==> config.mk <==
export PLATFORM = asap7
export DESIGN_NAME = seq_mul_div
export DESIGN_NICKNAME = d
export VERILOG_FILES = /design/src/rtl/mul_div_pkg.sv /design/src/rtl/mul_div_datapath.sv /design/src/rtl/seq_mul_div.sv
export SDC_FILE = /design/constraint.sdc
export NUM_CORES = 1
export LEC_CHECK = 0
export BUFFER_PORTS_ARGS = -buffer_cell BUFx4_ASAP7_75t_R
export CAP_MARGIN = 20
export CORE_MARGIN = 1
export CORE_UTILIZATION = 40
export CORNER = TC
export CTS_BUF_LIST = BUFx2_ASAP7_75t_R
export DETAILED_ROUTE_END_ITERATION = 6
export SYNTH_ARGS = -nofsm -noshare
export SYNTH_HDL_FRONTEND = slang
export SYNTH_SLANG_ARGS = --single-unit
export TNS_END_PERCENT = 30
==> constraint.sdc <==
# times in ps, capacitances in fF
create_clock -name CLK -period 463 [get_ports CLK]
set_input_delay 46.3 -clock CLK [delete_from_list [all_inputs] [get_ports CLK]]
set_output_delay 46.3 -clock CLK [all_outputs]
set_load 0.5 [all_outputs]
==> src/rtl/mul_div_pkg.sv <==
// Shared types and helpers for the sequential multiply/divide unit.
package mul_div_pkg;

    typedef enum logic [1:0] {
        IDLE = 2'd0,
        RUN  = 2'd1,
        DONE = 2'd2
    } state_t;

    localparam logic MODE_MUL = 1'b0;
    localparam logic MODE_DIV = 1'b1;

    // Width of the iteration counter: it must hold the larger operand width.
    function automatic int cnt_width(input int n1, input int n2);
        int m;
        m = (n1 > n2) ? n1 : n2;
        return $clog2(m + 1);
    endfunction

endpackage

==> src/rtl/mul_div_datapath.sv <==
// Shift-add multiplier and restoring divider registers, one bit per step.
// o_result_next is the packed result as it will be after the current step,
// so the controller can capture it on the final iteration edge.
module mul_div_datapath
    import mul_div_pkg::*;
#(
    parameter int N1 = 8,
    parameter int N2 = 8
) (
    input  logic             i_clk,
    input  logic             i_rst,
    input  logic             i_load,
    input  logic             i_step,
    input  logic             i_mode,
    input  logic [N1-1:0]    i_oper_x,
    input  logic [N2-1:0]    i_oper_y,
    output logic [N1+N2-1:0] o_result_next
);

    localparam int W = N1 + N2;

    logic [W-1:0]  r_acc;   // product accumulator
    logic [W-1:0]  r_xs;    // multiplicand, shifted left each step
    logic [N2-1:0] r_y;     // multiplier (shifted right) or divisor (static)
    logic [N2-1:0] r_rem;   // partial remainder; always < divisor
    logic [N1-1:0] r_q;     // dividend bits out at the top, quotient bits in at the bottom

    logic [W-1:0]  w_acc_next;
    logic [N2:0]   w_shifted;
    logic [N2:0]   w_trial;
    logic          w_neg;
    logic [N2-1:0] w_rem_next;
    logic [N1-1:0] w_q_next;

    // One iteration of each algorithm. Since the remainder is below the
    // divisor, the shifted value is below twice the divisor, so bit N2 of
    // the trial difference is exactly its sign.
    always_comb begin
        w_acc_next    = r_acc + (r_y[0] ? r_xs : '0);
        w_shifted     = {r_rem, r_q[N1-1]};
        w_trial       = w_shifted - {1'b0, r_y};
        w_neg         = w_trial[N2];
        w_rem_next    = w_neg ? w_shifted[N2-1:0] : w_trial[N2-1:0];
        w_q_next      = (r_q << 1) | N1'(!w_neg);
        o_result_next = (i_mode == MODE_DIV) ? {w_rem_next, w_q_next} : w_acc_next;
    end

    // Operand load on accept, then one algorithm step per RUN cycle.
    always_ff @(posedge i_clk or posedge i_rst) begin
        if (i_rst) begin
            r_acc <= '0;
            r_xs  <= '0;
            r_y   <= '0;
            r_rem <= '0;
            r_q   <= '0;
        end else if (i_load) begin
            r_acc <= '0;
            r_xs  <= W'(i_oper_x);
            r_y   <= i_oper_y;
            r_rem <= '0;
            r_q   <= i_oper_x;
        end else if (i_step) begin
            if (i_mode == MODE_MUL) begin
                r_acc <= w_acc_next;
                r_xs  <= r_xs << 1;
                r_y   <= r_y >> 1;
            end else begin
                r_rem <= w_rem_next;
                r_q   <= w_q_next;
            end
        end
    end

endmodule

==> src/rtl/seq_mul_div.sv <==
// Sequential unsigned multiply/divide unit with Start/Busy/Done handshake.
// Handshake: Start is only looked at in IDLE or DONE; an accepted request
// raises Busy from the next cycle, and Done pulses for one cycle when Result
// and DivByZero have been updated. Start during RUN is ignored.
module seq_mul_div
    import mul_div_pkg::*;
#(
    parameter int OPER1_LENGTH = 8,
    parameter int OPER2_LENGTH = 8
) (
    input  logic                                 CLK,
    input  logic                                 RST,
    input  logic                                 Start,
    input  logic                                 Mode,
    input  logic [OPER1_LENGTH-1:0]              OperX,
    input  logic [OPER2_LENGTH-1:0]              OperY,
    output logic                                 Busy,
    output logic                                 Done,
    output logic                                 DivByZero,
    output logic [OPER1_LENGTH+OPER2_LENGTH-1:0] Result,
    output state_t                               DbgState
);

    localparam int W  = OPER1_LENGTH + OPER2_LENGTH;
    localparam int CW = cnt_width(OPER1_LENGTH, OPER2_LENGTH);
    localparam logic [CW-1:0] L_MUL = CW'(OPER2_LENGTH);
    localparam logic [CW-1:0] L_DIV = CW'(OPER1_LENGTH);

    state_t        r_state;
    state_t        w_next_state;
    logic [CW-1:0] r_cnt;
    logic          r_mode;
    logic          w_accept;
    logic          w_dz;
    logic          w_finish;
    logic [W-1:0]  w_result_next;

    assign DbgState = r_state;

    // Next-state decode, accept/finish strobes and handshake outputs.
    always_comb begin
        w_next_state = r_state;
        w_accept     = 1'b0;
        w_finish     = 1'b0;
        Busy         = 1'b0;
        Done         = 1'b0;
        w_dz         = (Mode == MODE_DIV) && (OperY == '0);
        case (r_state)
            IDLE: begin
                if (Start) begin
                    w_accept     = 1'b1;
                    w_next_state = w_dz ? DONE : RUN;
                end
            end
            RUN: begin
                Busy = 1'b1;
                if (r_cnt == CW'(1)) begin
                    w_finish     = 1'b1;
                    w_next_state = DONE;
                end
            end
            DONE: begin
                Done = 1'b1;
                if (Start) begin
                    w_accept     = 1'b1;
                    w_next_state = w_dz ? DONE : RUN;
                end else begin
                    w_next_state = IDLE;
                end
            end
            default: w_next_state = IDLE;
        endcase
    end

    // State register.
    always_ff @(posedge CLK or posedge RST) begin
        if (RST) r_state <= IDLE;
        else     r_state <= w_next_state;
    end

    // Iteration counter and latched operation mode.
    always_ff @(posedge CLK or posedge RST) begin
        if (RST) begin
            r_cnt  <= '0;
            r_mode <= MODE_MUL;
        end else if (w_accept) begin
            r_mode <= Mode;
            r_cnt  <= w_dz ? '0 : ((Mode == MODE_DIV) ? L_DIV : L_MUL);
        end else if (r_state == RUN) begin
            r_cnt <= r_cnt - CW'(1);
        end
    end

    // Result registers change only when entering DONE.
    always_ff @(posedge CLK or posedge RST) begin
        if (RST) begin
            Result    <= '0;
            DivByZero <= 1'b0;
        end else if (w_accept && w_dz) begin
            Result    <= '1;
            DivByZero <= 1'b1;
        end else if (w_finish) begin
            Result    <= w_result_next;
            DivByZero <= 1'b0;
        end
    end

    mul_div_datapath #(
        .N1(OPER1_LENGTH),
        .N2(OPER2_LENGTH)
    ) u_datapath (
        .i_clk         (CLK),
        .i_rst         (RST),
        .i_load        (w_accept),
        .i_step        (r_state == RUN),
        .i_mode        (r_mode),
        .i_oper_x      (OperX),
        .i_oper_y      (OperY),
        .o_result_next (w_result_next)
    );

endmodule

# Word-level counts from Yosys, hierarchy flattened
# Index checks and enable logic that the tools add are counted.
# totals
out_inout_bits	21
word_cells	68
input_bits	20
regBits	80
# op_classes
n_mux	36
n_eq_ne	6
n_bitwise	1
n_reduce_logical	12
add_sub_neg	3
# ops
op	count
16-bit 2-to-1 mux	10
8-bit 2-to-1 mux	10
16-bit adder	1
4-bit 2-to-1 mux	3
9-bit by 8-bit subtractor with 9-bit output	1
8-bit zero test	1
1-bit 2-to-1 mux	8
2-bit 2-to-1 mux	4
8-bit by 1-bit OR with 8-bit output	1
2-bit one-hot mux with 3 select lines	1
2-bit AND reduction	3
2-bit nonzero test	3
4-bit by 1-bit == test with 1-bit output, second input constant	1
2-bit != test, second input constant	2
4-bit by 1-bit subtractor with 4-bit output, second input constant	1
2-bit by 1-bit == test with 1-bit output, second input constant	1
2-bit == test, second input constant	1
1-bit logical AND	2
2-bit zero test	1
2-bit by 1-bit != test with 1-bit output, second input constant	1
2-bit OR reduction	1
1-bit zero test	1

# Logic depth before layout (Yosys ltp)
# Gate-level depths: netlist of the first run.
# logic_depth
word_depth	6
ltp_mapped	13
mapped_depth_nobuf	13

# Cells and area by module
# Synthesis of the first run repeated with hierarchy kept, for this count alone.
# unflattened
hier_cells	646
hier_area_um2	87.961
# by_module_without_submodules
mod	area_each_um2	instances	cells_per_inst	seq_area_each_um2
mul_div_datapath	69.969	1	515	21.228
seq_mul_div	17.992	1	131	9.098

# Worst setup path after synthesis of the first run
# OpenSTA, ideal clock, no wires.
# synth_path
path_type	reg2reg
from	reg u_datapath.r_y[0]
to	reg Result[14]
arrival_ps	479.9
period_less_slack_ps	508.5
path_buffers	3
stages_incl_launch_ff	14
setup_ps	28.6
t_required_ps	434.4
slack_ps	-45.5
cell_sequence	DFFASRHQNx1 > BUFx2 > BUFx2 > BUFx2 > OR2x2 > FAx1 > INVx1 > OA21x2 > OR3x1 > AO33x2 > AO22x1 > OA22x2 > XNOR2x1 > AOI221x1
# synth_between
elab_chain_cells	5
elab_cells_between_ends	7
classes_between	add/sub: 2; mux: 5
# synth_rtl
element	line	source
from (decl)	mul_div_datapath.sv:24	logic [N2-1:0] r_y;
from (signal assigned)	mul_div_datapath.sv:59	r_y <= i_oper_y;
from (signal assigned)	mul_div_datapath.sv:66	r_y <= r_y >> 1;
16-bit 2-to-1 mux / 9-bit by 8-bit subtractor with 9-bit output (equally long branches)	mul_div_datapath.sv:39, mul_div_datapath.sv:41	
16-bit adder / 8-bit 2-to-1 mux (equally long branches)	mul_div_datapath.sv:39, mul_div_datapath.sv:43	
16-bit 2-to-1 mux *	mul_div_datapath.sv:45	o_result_next = (i_mode == MODE_DIV) ? {w_rem_next, w_q_next} : w_acc_next;
16-bit 2-to-1 mux *	seq_mul_div.sv:102	end else if (w_finish) begin
16-bit 2-to-1 mux *	seq_mul_div.sv:99	end else if (w_accept && w_dz) begin
to (signal assigned)	seq_mul_div.sv:103	Result <= w_result_next;
to (decl)	seq_mul_div.sv:20	output logic [OPER1_LENGTH+OPER2_LENGTH-1:0] Result,
# Every way passes the cells marked *; elsewhere a longest branch is shown, timed or not. The select of a mux whose other input is x is not followed.
# A chain may end at the register's enable or synchronous reset.

# Worst setup path in the final report of the first run
# layout_path
from	reg u_datapath.r_y[0]
to	reg u_datapath.r_acc[14]
# layout_between
elab_chain_cells	5
# layout_rtl
element	line	source
16-bit 2-to-1 mux	mul_div_datapath.sv:39	w_acc_next = r_acc + (r_y[0] ? r_xs : '0);
16-bit adder	mul_div_datapath.sv:39	
16-bit 2-to-1 mux	mul_div_datapath.sv:63	if (i_mode == MODE_MUL) begin
16-bit 2-to-1 mux	mul_div_datapath.sv:62	end else if (i_step) begin
16-bit 2-to-1 mux	mul_div_datapath.sv:56	end else if (i_load) begin
to (signal assigned)	mul_div_datapath.sv:64	r_acc <= w_acc_next;
to (decl)	mul_div_datapath.sv:22	logic [W-1:0] r_acc;
# Every way passes these cells. The select of a mux whose other input is x is not followed.

==> impl_results.md, run 1 <==
* Design Area, Final at 96.2 um2
* Hold Crit Start: Mode
* Syn Area/Cell at approximately 0.13 um2
* Critical path startpoint category: flip-flop
* Grt ovf at 0
* Final Skew at 7.22 ps
* DR DRC count at 0
* Initial core utilization at 40.3%
* Final net count at 773
* Critical path type: flip-flop to flip-flop
* Pins Over Slew Limit at 0
* Crit. End Element: flip-flop
* WL/cell at 2.17 um
* Post-detail-place hpwl at 1350 um
* Row count at 54
* Final Power at 1650 uW
* Hold Path Stages at 4
* CTS buffer count at 9
* Prevailing post-synth register cell: DFFASRHQNx1
* Placed cell area at 94.0 um2
* Fin cells at 862
* Yosys warns at 1
* Max Cap Violations at 0
* Reg2reg path depth at 10
* Sequential Area at approximately 30 um2
* Netlist cell types at 41
* Overall Global Routing Usage at 8.11%
* Die ar. at 278 um2
* Cell Pwr Density at between 15000 and 20000 nW/um2
* VDD IR-drop max at 3.76 mV
* Total wire length at 1870 um
* Commonest cells after routing, fill and taps aside: DFFASRHQNx1 (80), TIEHIx1 (80), INVx1 (69), AO21x1 (54), NAND2x1 (49)
* Clock root buffer: BUFx2
* Crit Path Max Fanout at 5
* R2R setup slack at 23 ps
* Chip Width at approximately 17 um
* Clk slew on worst S/H paths at 38 ps
* Cell Area, Synth at about 86 um2
* # port buffers at 40
* Postcts setup bufs at 0
* Core area at 213 um2
* Multi-input gate area at between 40 and 50 um2
* Reg2Reg Launch Point: u_datapath.r_y[0]
* First-pass GRT wire length at 2920 um
* Final RePlAce weighted congestion at 0.567
* RSZ-0062 raised after global routing: no
* Post-layout util at 45.1%
* Post-Syn Instances at 640
* Hold WC Path Type: input pin to flip-flop
* P&R area growth vs syn at 11.9%
* Routed vias/inst at 7.28
* WHS Endpoint: r_mode
* Fin. Hold Viols at 0
* DR vias at around 6300
* Fin Setup TNS at 0 ps
* Routed Antenna Nets at 0
* Final Cycle Share at 95.1%
* Clk buf depth at 2
* Worst-Skew Late Latency at about 69 ps
* Setup Viol. Count Final at 0
* P_leak at 0.0660 uW
* Data arrival time of the critical path at 486 ps
* Pin slew with the least headroom to its limit at ~180 ps
* Vias in the first global route at ~5700
* Detailed Route Iter0 Violations at 211
* Outcome: finished clean
* Slew Limit Headroom at 43.6%
* CTS tree: built
* # IOs at 41
* CTS H-tree lvls at 3
* Die height at roughly 17 um
* Clk sinks at 80
* Fill cell count at approximately 1100
* # diodes at 0
* Drt first pass iters at 4
* Pin count of the biggest net entering global routing at 53
* CTS resizes at 0
* Number of synthesized register bits at 80
* FF-to-FF End: u_datapath.r_acc[14]
* CP Data Required Time at just over 500 ps
* Max frequency at 2270 MHz
* Post-synthesis sequential area ratio at 35.3%
* Synth async-reset ratio at 100%
* Post-layout min period at about 440 ps
* Share of cells above drive strength 1 at 34.4%
* Post-Place Cells at 830
==> cell type report <==
class	count	share of cell area, %
tap	108	3.27
sequential	80	31.5
inverter	70	3.20
timing repair buffer	75	7.23
clock buffer	10	0.758
clock inverter	5	0.318
multi-input combinational	434	50.1
tie	80	3.64
==> synth_stat cells (3+ instances only) <==
| cell | n | area [um2] |
|---|---|---|
| AOI22x1 | 3 | 0.437 |
| MAJx2 | 10 | 1.31 |
| OR4x1 | 13 | 1.33 |
| NOR2x1 | 23 | 2.01 |
| XNOR2x1 | 4 | 0.700 |
| AO32x1 | 4 | 0.467 |
| AND4x1 | 4 | 0.408 |
| BUFx2 | 43 | 3.13 |
| OA211x2 | 37 | 4.32 |
| AND3x1 | 19 | 1.66 |
| OAI22x1 | 19 | 2.77 |
| XOR2x2 | 4 | 0.642 |
| BUFx3 | 8 | 0.700 |
| AO21x1 | 54 | 4.72 |
| FAx1 | 3 | 0.612 |
| OAI21x1 | 11 | 1.28 |
| AOI21x1 | 13 | 1.52 |
| OR3x1 | 28 | 2.45 |
| OA21x2 | 23 | 2.35 |
| AND2x2 | 15 | 1.31 |
| AO221x1 | 4 | 0.583 |
| AO22x1 | 4 | 0.525 |
| XNOR2x2 | 44 | 7.06 |
| DFFASRHQNx1 | 80 | 30.3 |
| OR2x2 | 22 | 1.92 |
| INVx1 | 70 | 3.06 |
| NAND2x1 | 49 | 4.29 |
| OR5x1 | 7 | 0.816 |
| BUFx6f | 3 | 0.437 |
==> critical path: stages (launching register included) <==
cell and delay [ps]:
DFFASRHQNx1 82, OR3x1 49, FAx1 38, INVx1 25, OA21x2 29, OR3x1 34
AO33x2 46, AO22x2 35, OA22x2 33, XNOR2x1 26, OAI22x1 17
==> through the flow <==
stage	hold WS (ps)	setup WS, ps
global route	5.23	9.97
floorplan	54.2	1.83
finish	13.3	22.6
CTS	2.98	23.5
global placement	57.9	37.5
detailed placement	58.0	29.6
==> sequential cells by signal, summed over array words and instances, names as in the netlist <==
name,flops
u_datapath.r_acc,16
r_mode,1
u_datapath.r_rem,8
u_datapath.r_xs,16
r_cnt,4
Result,16
DbgState,2
DivByZero,1
u_datapath.r_q,8
u_datapath.r_y,8
==> power by group <==
part           internal, uW  total (uW)  switching, uW
Combinational           567        1090            520
Sequential              335         470            136
Clock                  24.7        94.6           69.8
==> kinds of logic (layout without fill, tap and decap cells) <==
| kind of cell | Yosys count | count (layout) | share of synthesized area [%] |
|---|---|---|---|
| compound gates | 184 | 184 | 24.4 |
| xor+xnor | 52 | 52 | 9.77 |
| fa+ha+maj | 13 | 13 | 2.24 |
| buf+inv | 125 | 160 | 8.66 |
| flops | 80 | 80 | 35.3 |
| other cells | 1 | 80 | 0.0509 |
| simple gates | 185 | 185 | 19.6 |
==> worst max path at each step <==
stage | depth (start not counted) | startpoint | slack [ps] | to
after detailed placement | 10 | u_datapath.r_y[0] | 30 | Result[14]
after global placement | 10 | u_datapath.r_y[0] | 37 | Result[14]
after CTS | 10 | u_datapath.r_y[0] | 23 | Result[14]
after floorplan | 13 | u_datapath.r_y[0] | 2 | Result[14]
after global routing | 10 | u_datapath.r_y[0] | 10 | Result[14]
final | 10 | u_datapath.r_y[0] | 23 | u_datapath.r_acc[14]
==> layer usage <==
metal	vias to the layer above	global-route usage [%]	wire, um
M1	2330	-	-
M2	3585	19.2	740
M3	326	16.7	956
M4	36	1.51	135
M5	0	1.96	34
M6	0	0	0
M7	-	0	0
==> repair_timing <==
action,CTS,global route
hold buffers,15,2
endpoints found under the hold margin,22,1
setup endpoints to repair,0,0
Power figures use the tool's default switching activity.
==> run 2: changes to the inputs <==
--- a/config.mk
+++ b/config.mk
@@ -5,6 +5,7 @@
 export SDC_FILE = /design/constraint.sdc
 export NUM_CORES = 1
 export LEC_CHECK = 0
+export ABC_AREA = 1
 export BUFFER_PORTS_ARGS = -buffer_cell BUFx4_ASAP7_75t_R
 export CAP_MARGIN = 20
 export CORE_MARGIN = 1
==> impl_results.md, run 2 <==
* Top cell type's share of synthesized area at 34.5%
* WL/cell at 2.06 um
* Core area at 216 um2
* Cell Pwr Density at 13800 nW/um2
* CTS buffer count at 9
* Die ar. at approximately 280 um2
* Hold WC Path Type: input pin to flip-flop
* Critical path buffer and inverter count at 1
* Setup Viol. Count Final at 0
* Critical path startpoint category: flip-flop
* Fin Setup TNS at 0 ps
* CTS resizes at 0
* P_leak at 0.0682 uW
* Row count at 54
* Slowest CP cell: DFFASRHQNx1
* Commonest non-fill, non-tap cell in the layout: INVx1
* Worst-Skew Late Latency at 69 ps
* CTS tree: built
* CP delay by family, top: simple AND/OR/NAND/NOR gates
* Worst hold margin at 5.76 ps
* Adder-cell share of the synthesized area at less than 1%
* Top layer in use: M5
* Post-Syn Instances at 677
* Outcome: finished clean
* Slew Limit Headroom at between 20% and 30%
* Data arrival time of the critical path at 449 ps
* Chip Width at 16.8 um
* Detailed Route Iter0 Violations at 143
* Final net count at 822
* # port buffers at 40
* Synth async-reset ratio at 100%
* Critical path type: flip-flop to flip-flop
* Post-detail-place hpwl at about 1500 um
* Crit. End Element: flip-flop
* Fin. Hold Viols at 0
* Drt first pass iters at 4
* Clk slew on worst S/H paths at 39 ps
* Clk buf depth at 2
* Clk sinks at 80
* Post-synthesis sequential area ratio at 34.5%
* Grt ovf at 0
* Synth area leader: DFFASRHQNx1
* Max frequency at about 2500 MHz
* DR vias at 6093
* Main combinational cell family by area after synthesis: compound AO/OA/AOI/OAI gates
* # IOs at about 40
* Netlist cell types at 39
* DR DRC count at 0
* First-pass GRT wire length at roughly 3000 um
* Clock root buffer: BUFx2
* R2R setup slack at 62 ps
* CTS H-tree lvls at 3
* Cell with the most instances after synthesis: INVx1
* Number of synthesized register bits at 80
* Share of cells above drive strength 1 at 21.2%
* Final Cycle Share at between 80% and 90%
* Simple-gate share of the synthesized area at 20.9%
* CP cell instances: BUFx3 -> NOR2x1 -> NAND2x2 -> FAx1 -> NAND2x1 -> OAI21x1 -> AOI21x1 -> OAI21x1 -> NOR2x1 -> NOR2x1 -> OAI21x1
* Wl on M2 at between 700 and 800 um
* Max Cap Violations at 0
* Vias in the first global route at 5726
* Pin count of the biggest net entering global routing at 50
* Initial core utilization at 40.8%
* CP Data Required Time at 511 ps
* Pins Over Slew Limit at 0
* Final Skew at 6.20 ps
* Prevailing post-synth register cell: DFFASRHQNx1
* Biggest registers after layout: Result (16), u_datapath.r_acc (16), u_datapath.r_xs (16)
* Compound-Gate Fraction of Synth Area at about 27%
* Overall Global Routing Usage at 8.23%
* P&R area growth vs syn at 12.6%
* Final RePlAce weighted congestion at 0.569
* # diodes at 0
* VDD IR-drop max at ~2.8 mV
* Routed vias/inst at 6.69
* Syn Area/Cell at 0.130 um2
* Routed wl M3 at 982 um
* Critical Path Max Stage Delay at 69 ps
* Cell Area, Synth at 88.0 um2
* Pin slew with the least headroom to its limit at 238 ps
* Post-layout min period at 401 ps
* Routed Antenna Nets at 0
* Top cells by area, synth: DFFASRHQNx1 (34%), NOR2x1 (7.8%), OAI21x1 (7.4%), AOI21x1 (6.5%), INVx1 (6.2%)
* WL M4 at 119 um
* Total wire length at 1870 um
* Crit Path Max Fanout at 20
* Commonest cells after routing, fill and taps aside: INVx1 (124), DFFASRHQNx1 (80), TIEHIx1 (80), NOR2x1 (78), OAI21x1 (56)
* RSZ-0062 raised after global routing: no
* Die height at ~17 um
* XOR/XNOR Fraction of Synth Area at 7.67%
* Yosys warns at 1
* Most frequent cells after synthesis: INVx1 (125), DFFASRHQNx1 (80), NOR2x1 (78)
run 2: report_power, final:
group	internal [uW]	switching [uW]
clock network	24.8	72.1
registers	307	70.9
logic	368	526
total	700	669
run 2: worst min-delay path, cell delays in order:
cell,delay [ps]
BUFx4,22
NAND2x1,16
OAI21x1,9
run 2: metal layers:
layer,track usage (%),vias up
M3,17.6,291
M2,19.0,3418
M5,1.61,0
M6,0,0
M1,-,2335
M7,0,-
M4,1.51,49
run 2: what timing repair did:
action,4_1_cts,5_1_grt
setup buffers,0,0
hold buffers,2,2
endpoints found under the hold margin,2,1
run 2: cell type report:
class,count,area [um2]
Fill cell,1088,117
Multi-Input combinational cell,439,49.7
Sequential cell,80,30.3
Inverter,135,6.09
Timing Repair Buffer,54,5.31
Tie cell,80,3.50
Tap cell,108,3.15
Clock buffer,10,0.729
Clock inverter,5,0.306
run 2: path summary, 6_finish.rpt:
path                                startpoint              endpoint  depth (start not counted)
hold reg to reg            u_datapath.r_xs[15]   u_datapath.r_xs[15]                          1
min in group asynchronous                  RST  u_datapath.r_acc[13]                          2
hold / removal                        OperX[0]    u_datapath.r_xs[0]                          3
setup reg to reg             u_datapath.r_y[0]  u_datapath.r_acc[14]                         11
max in group asynchronous                  RST   u_datapath.r_acc[2]                          3
setup / recovery             u_datapath.r_y[0]  u_datapath.r_acc[14]                         11
run 2: logic make-up after synthesis:
family | count (synthesis)
AOI/OAI and AO/OA | 207
and+or+nand+nor | 187
buffers and inverters | 157
DFF | 80
xor gates and xnor gates | 42
adders and majority gates | 3
other | 1
run 2: through the flow:
| stage | instance area (um2) | setup WS (ps) | cells | total power, uW | utilization (%) |
|---|---|---|---|---|---|
| 5_1_grt | 99.1 | 42.8 | 911 | 1430 | 45.9 |
| 6_report | 99.1 | 61.5 | 911 | 1370 | 45.9 |
| 3_5_place_dp | 97.7 | 70.2 | 892 | 1280 | 45.3 |
| 4_1_cts | 98.9 | 60.4 | 909 | 1370 | 45.9 |
| 2_1_floorplan | 91.5 | 80.1 | 756 | 1140 | - |
| 3_3_place_gp | 97.7 | 76.7 | 892 | 1270 | 45.3 |
==> run 3: changes to the inputs <==
--- a/config.mk
+++ b/config.mk
@@ -7,12 +7,12 @@
 export LEC_CHECK = 0
 export ABC_AREA = 1
 export BUFFER_PORTS_ARGS = -buffer_cell BUFx4_ASAP7_75t_R
-export CAP_MARGIN = 20
 export CORE_MARGIN = 1
-export CORE_UTILIZATION = 40
+export CORE_UTILIZATION = 45
 export CORNER = TC
 export CTS_BUF_LIST = BUFx2_ASAP7_75t_R
 export DETAILED_ROUTE_END_ITERATION = 6
+export PLACE_DENSITY = 0.66
 export SYNTH_ARGS = -nofsm -noshare
 export SYNTH_HDL_FRONTEND = slang
 export SYNTH_SLANG_ARGS = --single-unit
==> impl_results.md, run 3 (synthesis gave the netlist of run 2 again) <==
* Clock root buffer: BUFx2
* Fin. Hold Viols at 0
* Biggest registers after layout: Result (16), u_datapath.r_acc (16), u_datapath.r_xs (16)
* Slowest CP cell: DFFASRHQNx1
* Hold WC Path Type: input pin to flip-flop
* Clk sinks at 80
* CP cell instances: INVx1 -> NOR2x1 -> FAx1 -> OAI22x1 -> OAI21x1 -> AOI211x1 -> NOR2x2 -> AND2x2 -> NOR2x1 -> OAI22x1
* Fin cells at 905
* Setup Viol. Count Final at 0
* Final RePlAce weighted congestion at 0.611
* First-pass GRT wire length at 2930 um
* Clock network power share at 8.3%
* Outcome: finished clean
* Post-detail-place hpwl at 1410 um
* Detailed Route Iter0 Violations at 93
* Critical Path Max Stage Delay at 71 ps
* Clk buf depth at 2
* P_leak at 0.0686 uW
* Overall Global Routing Usage at 8.79%
* Max Cap Violations at 0
* WL/cell at 1.99 um
* Crit Path Max Fanout at 8
* Final Cycle Share at roughly 83%
* Pin count of the biggest net entering global routing at 50
* Vias in the first global route at 5828
* Sw Share at about half
* Final Skew at 8.59 ps
* Die ar. at around 260 um2
* Row count at 51
* Routed Antenna Nets at 0
* CP delay by family, top: compound AO/OA/AOI/OAI gates
* Clk slew on worst S/H paths at 44 ps
* Crit. End Element: flip-flop
* Total wire length at 1800 um
* Switch Pwr at a little under 700 uW
* Critical path buffer and inverter count at 1
* Routed vias/inst at 6.72
* Drt first pass iters at 4
* DR vias at ~6100
* Critical path startpoint category: flip-flop
* Post-layout util at roughly half
* CTS H-tree lvls at 3
* # port buffers at 40
* CTS buffer count at 9
* CP Data Required Time at 513 ps
* CTS resizes at 0
* Grt ovf at 0
* Share of cells above drive strength 1 at 21.2%
* VDD IR-drop max at around 3.9 mV
* Flop pwr share at 27.4%
* Final net count at 821
* Final Power at 1380 uW
* Data arrival time of the critical path at 436 ps
* P&R area growth vs syn at 13.1%
* Combinational Power Share at 64.3%
* Commonest cells after routing, fill and taps aside: INVx1 (124), DFFASRHQNx1 (80), TIEHIx1 (80), NOR2x1 (78), OAI21x1 (56)
* # diodes at 0
* P_int at 701 uW
* Post-Place Cells at 884
* Slew Limit Headroom at between 40% and 50%
* Critical path type: flip-flop to flip-flop
* Design Area, Final at roughly 100 um2
* Worst-Skew Late Latency at 72 ps
* Chip Width at ~16 um
* Postcts setup bufs at 0
* DR DRC count at 0
* Initial core utilization at a little under half
* RSZ-0062 raised after global routing: no
* Core area at 192 um2
* CTS tree: built
* Placed cell area at 97.5 um2
* Fin Setup TNS at 0 ps
* Pin slew with the least headroom to its limit at 190 ps
* # IOs at 41
* Die height at 16.0 um
* Cell Pwr Density at between 10000 and 15000 nW/um2
* Post-layout min period at between 300 and 400 ps
* Pins Over Slew Limit at 0
* Max frequency at between 2000 and 3000 MHz
* Commonest non-fill, non-tap cell in the layout: INVx1
## run 3: final cells by class
cell class,count,area [um2]
clock buffers,9,0.656
clock inverters,7,1.06
fillers,1034,92.3
inverters,135,6.09
multi-input cells,439,49.7
flip-flops and latches,80,30.3
well taps,102,2.97
tie cells,80,3.50
repair buffers,53,5.26
## run 3: final timing paths
path                                        end  cells past startpoint  slack (ps)         startpoint
setup / recovery            u_datapath.r_rem[0]                     10          77  u_datapath.r_q[7]
hold / removal                           r_mode                      3           9               Mode
setup reg to reg            u_datapath.r_rem[0]                     10          77  u_datapath.r_q[7]
hold reg to reg                       Result[2]                      1          55          Result[2]
max in group asynchronous                r_mode                      3         332                RST
min in group asynchronous  u_datapath.r_acc[15]                      2          10                RST
## run 3: what timing repair did
action	in CTS	in global routing
hold endpoints to repair	3	1
hold buffers	3	2
setup endpoints to repair	0	0
## run 3: metal layers
layer | GRT usage [%] | vias to the layer above | routed length [um]
M4 | 1.60 | 41 | 102
M6 | 0 | 0 | 0
M7 | 0 | - | 0
M1 | - | 2334 | -
M3 | 18.6 | 261 | 942
M5 | 2.06 | 0 | 41
M2 | 20.4 | 3444 | 712
## run 3: through the flow
| step | worst slack, ps | hold slack, ps |
|---|---|---|
| after global placement | 93.5 | 57.5 |
| after detailed placement | 86.9 | 58.2 |
| final | 77.0 | 8.80 |
| after CTS | 76.8 | 0.240 |
| after global routing | 58.5 | 2.39 |
| after floorplan | 80.1 | 55.3 |
## run 3: power groups by stage
stage	combinational (uW)	sequential (uW)	clock (uW)
global route	932	384	121
global placement	876	385	0
finish	888	378	114
CTS	888	379	115
floorplan	769	375	0
detailed placement	884	386	0
## run 3: worst reg2reg max path, stage by stage, from the launching register on
cell	delay, ps
DFFASRHQNx1	71
INVx1	22
NOR2x1	17
FAx1	42
OAI22x1	21
OAI21x1	30
AOI211x1	56
NOR2x2	46
AND2x2	35
NOR2x1	12
OAI22x1	14
